`config.mk`:
```
export PLATFORM = ihp-sg13g2
export DESIGN_NAME = qspi_line_fetch
export DESIGN_NICKNAME = d
export VERILOG_FILES = /design/src/rtl/qspi_xip_pkg.sv /design/src/rtl/qspi_line_shreg.sv /design/src/rtl/qspi_line_fetch.sv
export SDC_FILE = /design/constraint.sdc
export NUM_CORES = 1
export LEC_CHECK = 0
export BUFFER_PORTS_ARGS = -buffer_cell sg13g2_buf_4
export CAP_MARGIN = 20
export CORE_MARGIN = 20
export CORE_UTILIZATION = 35
export DETAILED_ROUTE_END_ITERATION = 10
export SLEW_MARGIN = 20
export SYNTH_ARGS = -nofsm -noshare
export SYNTH_HDL_FRONTEND = slang
export SYNTH_SLANG_ARGS = --single-unit
```
`constraint.sdc`:
```
create_clock -name HCLK -period 2.3 [get_ports HCLK]
set_input_delay 0.23 -clock HCLK [delete_from_list [all_inputs] [get_ports HCLK]]
set_output_delay 0.23 -clock HCLK [all_outputs]
set_load 0.01 [all_outputs]
```
`src/rtl/qspi_xip_pkg.sv`:
```
// Shared definitions for the XIP cache flash-fill path.
package qspi_xip_pkg;

  localparam logic [7:0]  CMD_QIO_READ = 8'hEB;
  localparam int unsigned CMD_CLKS     = 8;
  localparam int unsigned ADDR_CLKS    = 6;
  localparam int unsigned MODE_CLKS    = 2;

  // Encoding is also used by the cache controller's debug view.
  typedef enum logic [2:0] {
    ST_IDLE  = 3'd0,
    ST_CMD   = 3'd1,
    ST_ADDR  = 3'd2,
    ST_MODE  = 3'd3,
    ST_DUMMY = 3'd4,
    ST_DATA  = 3'd5,
    ST_DONE  = 3'd6
  } fetch_state_e;

endpackage

```
`src/rtl/qspi_line_shreg.sv`:
```
// Nibble-in shift register that presents the assembled line in little-endian byte order.
module qspi_line_shreg
  import qspi_xip_pkg::*;
#(
  parameter int unsigned LINE_BYTES = 16
) (
  input  logic                    clk_i,
  input  logic                    rst_ni,
  input  logic                    clr_i,
  input  logic                    shift_en_i,
  input  logic [3:0]              nib_i,
  output logic [LINE_BYTES*8-1:0] line_c_o
);

  localparam int unsigned LINE_W = LINE_BYTES * 8;
  // The final nibble is taken straight from nib_i, so one nibble less is stored.
  localparam int unsigned SR_W   = LINE_W - 4;

  logic [SR_W-1:0]   sr_q, sr_d;
  logic [LINE_W-1:0] stream_c;

  // Clear wins over shift; first nibble received ends up at the top.
  always_comb begin
    sr_d = sr_q;
    if (clr_i) begin
      sr_d = '0;
    end else if (shift_en_i) begin
      sr_d = {sr_q[SR_W-5:0], nib_i};
    end
  end

  // Shift register storage.
  always_ff @(posedge clk_i or negedge rst_ni) begin
    if (!rst_ni) begin
      sr_q <= '0;
    end else begin
      sr_q <= sr_d;
    end
  end

  assign stream_c = {sr_q, nib_i};

  // First byte on the wire (top of stream) lands in line[7:0].
  always_comb begin
    line_c_o = '0;
    for (int k = 0; k < int'(LINE_BYTES); k++) begin
      line_c_o[8*k +: 8] = stream_c[LINE_W-8-8*k +: 8];
    end
  end

endmodule

```
`src/rtl/qspi_line_fetch.sv`:
```
// Quad I/O Read (0xEB) line fill engine for the XIP cache.
module qspi_line_fetch
  import qspi_xip_pkg::*;
#(
  parameter int unsigned LINE_BYTES = 16,
  parameter int unsigned DUMMY_CLKS = 4,
  parameter logic [7:0]  MODE_BYTE  = 8'h00
) (
  input  logic                    HCLK,
  input  logic                    HRESETn,
  input  logic                    req,
  input  logic [23:0]             addr,
  output logic                    busy,
  output logic                    done,
  output logic [LINE_BYTES*8-1:0] line,
  output logic                    sck,
  output logic                    ce_n,
  input  logic [3:0]              din,
  output logic [3:0]              dout,
  output logic                    douten
);

  localparam int unsigned LINE_W     = LINE_BYTES * 8;
  localparam int unsigned DATA_CLKS  = 2 * LINE_BYTES;
  localparam int unsigned MAX_PH     = (DATA_CLKS > DUMMY_CLKS) ? DATA_CLKS : DUMMY_CLKS;
  localparam int unsigned CNT_W      = $clog2(MAX_PH);
  localparam logic [23:0] ALIGN_MASK = ~24'(LINE_BYTES - 1);

  fetch_state_e      state_q, state_d;
  logic [23:0]       addr_q, addr_d;
  logic [CNT_W-1:0]  cnt_q, cnt_d;
  logic              sck_q, sck_d;
  logic              ce_n_q, ce_n_d;
  logic              busy_q, busy_d;
  logic              done_q, done_d;
  logic              douten_q, douten_d;
  logic [3:0]        dout_q, dout_d;
  logic [LINE_W-1:0] line_q, line_d;

  logic              ph_last_c;
  fetch_state_e      nib_st_c;
  logic [2:0]        nib_idx_c;
  logic [3:0]        nib_c;
  logic              sh_clr_c, sh_en_c;
  logic [LINE_W-1:0] sh_line_c;

  qspi_line_shreg #(.LINE_BYTES(LINE_BYTES)) u_shreg (
    .clk_i      (HCLK),
    .rst_ni     (HRESETn),
    .clr_i      (sh_clr_c),
    .shift_en_i (sh_en_c),
    .nib_i      (din),
    .line_c_o   (sh_line_c)
  );

  // Last sck cycle of the current phase.
  always_comb begin
    ph_last_c = 1'b0;
    case (state_q)
      ST_CMD:   ph_last_c = (cnt_q == CNT_W'(CMD_CLKS - 1));
      ST_ADDR:  ph_last_c = (cnt_q == CNT_W'(ADDR_CLKS - 1));
      ST_MODE:  ph_last_c = (cnt_q == CNT_W'(MODE_CLKS - 1));
      ST_DUMMY: ph_last_c = (cnt_q == CNT_W'(DUMMY_CLKS - 1));
      ST_DATA:  ph_last_c = (cnt_q == CNT_W'(DATA_CLKS - 1));
      default:  ph_last_c = 1'b0;
    endcase
  end

  // State register.
  always_ff @(posedge HCLK or negedge HRESETn) begin
    if (!HRESETn) begin
      state_q <= ST_IDLE;
    end else begin
      state_q <= state_d;
    end
  end

  // Next state: phases advance on the sck fall that ends their last cycle.
  always_comb begin
    state_d = state_q;
    case (state_q)
      ST_IDLE:  if (req)                state_d = ST_CMD;
      ST_CMD:   if (sck_q && ph_last_c) state_d = ST_ADDR;
      ST_ADDR:  if (sck_q && ph_last_c) state_d = ST_MODE;
      ST_MODE:  if (sck_q && ph_last_c) state_d = ST_DUMMY;
      ST_DUMMY: if (sck_q && ph_last_c) state_d = ST_DATA;
      ST_DATA:  if (sck_q && ph_last_c) state_d = ST_DONE;
      ST_DONE:                          state_d = ST_IDLE;
      default:                          state_d = ST_IDLE;
    endcase
  end

  // Nibble to present during the sck cycle that follows the current fall.
  assign nib_st_c  = ph_last_c ? state_d : state_q;
  assign nib_idx_c = ph_last_c ? 3'd0 : 3'(cnt_q + 1'b1);

  always_comb begin
    nib_c = 4'h0;
    case (nib_st_c)
      ST_CMD:  nib_c = {3'b111, CMD_QIO_READ[3'd7 - nib_idx_c]};
      ST_ADDR: nib_c = 4'(addr_q >> (5'd20 - {nib_idx_c, 2'b00}));
      ST_MODE: nib_c = nib_idx_c[0] ? MODE_BYTE[3:0] : MODE_BYTE[7:4];
      default: nib_c = 4'h0;
    endcase
  end

  // Output and datapath next values; pins only move on sck falls or at acceptance.
  always_comb begin
    addr_d   = addr_q;
    cnt_d    = cnt_q;
    sck_d    = sck_q;
    ce_n_d   = ce_n_q;
    busy_d   = busy_q;
    done_d   = 1'b0;
    douten_d = douten_q;
    dout_d   = dout_q;
    line_d   = line_q;
    sh_clr_c = 1'b0;
    sh_en_c  = 1'b0;
    case (state_q)
      ST_IDLE: begin
        if (req) begin
          addr_d   = addr & ALIGN_MASK;
          cnt_d    = '0;
          sck_d    = 1'b0;
          ce_n_d   = 1'b0;
          busy_d   = 1'b1;
          douten_d = 1'b1;
          dout_d   = {3'b111, CMD_QIO_READ[7]};
          sh_clr_c = 1'b1;
        end
      end
      ST_CMD, ST_ADDR, ST_MODE, ST_DUMMY, ST_DATA: begin
        sck_d = ~sck_q;
        if (sck_q) begin
          cnt_d    = ph_last_c ? '0 : CNT_W'(cnt_q + 1'b1);
          dout_d   = nib_c;
          douten_d = (nib_st_c == ST_CMD) || (nib_st_c == ST_ADDR) || (nib_st_c == ST_MODE);
          if (state_q == ST_DATA) begin
            sh_en_c = 1'b1;
            if (ph_last_c) begin
              line_d = sh_line_c;
              ce_n_d = 1'b1;
              busy_d = 1'b0;
              done_d = 1'b1;
            end
          end
        end
      end
      ST_DONE: begin
        sck_d    = 1'b0;
        ce_n_d   = 1'b1;
        douten_d = 1'b0;
        busy_d   = 1'b0;
      end
      default: begin
        sck_d    = 1'b0;
        ce_n_d   = 1'b1;
        douten_d = 1'b0;
        busy_d   = 1'b0;
      end
    endcase
  end

  // Output and datapath registers.
  always_ff @(posedge HCLK or negedge HRESETn) begin
    if (!HRESETn) begin
      addr_q   <= '0;
      cnt_q    <= '0;
      sck_q    <= 1'b0;
      ce_n_q   <= 1'b1;
      busy_q   <= 1'b0;
      done_q   <= 1'b0;
      douten_q <= 1'b0;
      dout_q   <= 4'h0;
      line_q   <= '0;
    end else begin
      addr_q   <= addr_d;
      cnt_q    <= cnt_d;
      sck_q    <= sck_d;
      ce_n_q   <= ce_n_d;
      busy_q   <= busy_d;
      done_q   <= done_d;
      douten_q <= douten_d;
      dout_q   <= dout_d;
      line_q   <= line_d;
    end
  end

  assign busy   = busy_q;
  assign done   = done_q;
  assign line   = line_q;
  assign sck    = sck_q;
  assign ce_n   = ce_n_q;
  assign dout   = dout_q;
  assign douten = douten_q;

endmodule

```
==> results.sh <==
export IMPL_end_kind="register"
export IMPL_synth_top_area_cell="dfrbpq_1"
export IMPL_status="finished clean"
export IMPL_rows=66
export IMPL_vias=8132
export IMPL_seq_area_frac_synth_pct=63.49
export IMPL_start_kind="register"
export IMPL_syn_area_um2=22300
export IMPL_syn_inst=1055
export IMPL_cp_top_family="simple AND/OR/NAND/NOR gates"
export IMPL_layout_drive_gt1_share_pct=17.97
export IMPL_tightest_slew_ns=0.4955
export IMPL_fmax_mhz=565.1
export IMPL_crit_type="reg2reg"
export IMPL_min_period_over_period_pct=76.94
export IMPL_worst_path_buf_inv=3
export IMPL_slowest_stage="nand2_1"
export IMPL_dr_wl_metal3_um=18180
export IMPL_synth_top_area_share_pct=63.49
export IMPL_initial_utilization_pct=35.47
export IMPL_cpMostUsedCell="buf_1"
export IMPL_clk_pin_slew_ns=0.03
export IMPL_cts_sink_count=289
export IMPL_die_y_um=292.4
export IMPL_ios=168
export IMPL_arrival_ns=1.95
export IMPL_hold_slack_ns=0.1123
export IMPL_timing_setup_tns_ns=0
export IMPL_syn2layout_area_growth_pct=21.48
export IMPL_ys_warn_count=1
export IMPL_leakage_nw=2455
export IMPL_cpPeakStageDelay_ns=0.43
export IMPL_gp_congestion=0.5101
export IMPL_h_tree_depth=3
export IMPL_slew_viol_final=0
export IMPL_rsz0062_at_grt="false"
export IMPL_drv_fanout=0
export IMPL_cts_buffers=46
export IMPL_dieArea_um2=85500
export IMPL_stdcell_count=1352
export IMPL_ys_ff_latch=289
export IMPL_wl_per_cell_um=29.53
export IMPL_min_period_ns=1.770
export IMPL_die_x_um=292.4
export IMPL_dr_pass1_iters=4
export IMPL_root_buffer="buf_8"
export IMPL_insertion_delay_ns=0.31
export IMPL_hp_class="in2reg"
export IMPL_worst_path_max_fanout=7
export IMPL_slew_headroom_pct=80.24
export IMPL_overflow=0
export IMPL_ir_drop_mv=10.86
export IMPL_dp_hpwl_um=30780
export IMPL_syn_num_nets=1086
export IMPL_grt_pass1_vias=8623
export IMPL_setup_viol=0
export IMPL_grt_pass1_wl_um=61500
export IMPL_cts_setup_buffers=0
export IMPL_coreArea_um2=62870
export IMPL_antennaDiodeCount=0
export IMPL_drv_cap=0
export IMPL_place_inst=1301
export IMPL_drc=0
export IMPL_syn_avg_cell_area_um2=21.14
export IMPL_routed_wl_metal4_um=157
export IMPL_grt_max_degree=9
export IMPL_via_per_inst=6.015
export IMPL_tritoncts="done"
export IMPL_tap_cells=0
export IMPL_cts_resized=0
export IMPL_crit_chain="buf_1, or2_1, nor2_1, nand2_1, buf_1, buf_1, nand3_1, o21ai_1"
export IMPL_wirelength_um=39920
export IMPL_synth_distinct_cells=32
export IMPL_grtUsageTotal_pct=6.087
export IMPL_fin_nets=1380
export IMPL_portBuffers=163
export IMPL_antenna_found_initial=0
export IMPL_synthFlopType="dfrbpq_1"
export IMPL_synthTopCellsByArea="dfrbpq_1 63%, mux2_1 12%, o21ai_1 5.3%"
export IMPL_wl_metal2_um=21580
export IMPL_ctsHoldBuffers=0
export IMPL_cp_required_ns=2.48
export IMPL_drt_iter0_drc=297
export IMPL_cts_max_path_buffers=3
export IMPL_ant_nets=0
export IMPL_finClkSkew_ns=0.01158
export IMPL_powerDensity_nw_per_um2=507.9
export IMPL_hold_viol=0
-- final timing paths --
| kind | start | endpoint | slack, ns | depth (start not counted) |
|---|---|---|---|---|
| worst min register to register | u_shreg.sr_q[94] | u_shreg.sr_q[94] | 0.30 | 2 |
| worst max-delay path | state_q[2] | u_shreg.sr_q[38] | 0.53 | 8 |
| worst min-delay path | din[3] | u_shreg.sr_q[3] | 0.11 | 3 |
| max in group asynchronous | HRESETn | line[123] | 1.41 | 5 |
| worst max register to register | state_q[2] | u_shreg.sr_q[38] | 0.53 | 8 |
| min in group asynchronous | HRESETn | addr_q[8] | 0.12 | 1 |
-- sequential cells by signal, indices dropped and copies added (netlist names) --
signal	cells
busy	1
state_q	3
line	128
cnt_q	5
addr_q	20
u_shreg.sr_q	124
ce_n	1
done	1
douten	1
dout	4
sck	1
-- Yosys cell counts (4+ instances only) --
cell type  instances
dfrbpq_1         289
inv_1            117
nand2b_1           5
or2_1              6
a21oi_1           33
nand2_1           56
buf_4              7
nor3_1             9
buf_2             18
mux2_1           150
o21ai_1          131
nor2b_1           11
a22oi_1            4
buf_1             36
and2_1             4
buf_8             17
a21o_1             7
a221oi_1           9
nand3b_1           4
nor2_1            17
nand3_1          107
-- where the power goes --
group | switching (mW) | internal (mW) | total (mW)
combinational | 0.708 | 0.542 | 1.25
sequential | 0.431 | 7.75 | 8.18
clock | 1.46 | 2.87 | 4.33
total | 2.60 | 11.2 | 13.8
-- metrics by stage --
step / power [mW] / instance area, um^2 / utilization [%] / setup slack [ns]
finish: 13.76 / 27090 / 43.09 / 0.5304
global route: 14.26 / 27090 / 43.09 / 0.3412
CTS: 13.84 / 27090 / 43.09 / 0.4910
detailed placement: 9.486 / 25010 / 39.78 / 0.5145
global placement: 9.435 / 25010 / 39.78 / 0.5584
floorplan: 9.009 / 22300 / - / 1.069
-- cells in the final DEF (no fill, tap or decap) --
master / count
nand3b_1: 4
buf_2: 16
or2_1: 6
a22oi_1: 4
nand2_1: 56
dfrbpq_1: 289
o21ai_1: 131
xor2_1: 1
mux2_1: 150
nand3_1: 107
nand2b_1: 5
a21oi_1: 33
a21o_1: 7
or3_1: 3
buf_4: 169
nor3_2: 1
and2_1: 4
nor4_1: 2
buf_1: 137
nor2_1: 17
nor3_1: 9
nor2b_2: 2
inv_1: 118
nor2b_1: 11
buf_8: 11
buf_16: 41
xnor2_1: 2
a221oi_1: 9
nor2_2: 1
nand4_1: 1
or4_1: 1
and3_1: 2
a21oi_2: 2
-- routing by layer --
layer	share of wire (%)	GRT usage (%)
Metal3	46	10.01
Metal5	0	0
Metal4	0.39	0
Metal2	54	14.82
-- tightest hold or removal path, stage by stage --
cell,delay (ns)
buf_4,0.06
inv_1,0.03
o21ai_1,0.05
-- cells by family (layout without fill, tap and decap cells) --
kind of cell	after synthesis	after routing	synth area share, %
AOI/OAI and AO/OA	186	186	7.981
buffers and inverters	195	492	7.014
DFF	289	289	63.49
and+or+nand+nor	232	232	9.113
muxes	150	150	12.21
xor gates and xnor gates	3	3	0.1953
-- final cells by class --
| class | count | area, um^2 |
|---|---|---|
| sequential | 289 | 14160 |
| inverter | 117 | 636.9 |
| multi-input combinational | 571 | 6577 |
| fill | 3624 | 35780 |
| clock buffer | 50 | 2072 |
| clock inverter | 1 | 5.443 |
| timing repair buffer | 324 | 3640 |
(Power assumes the default switching activity.)
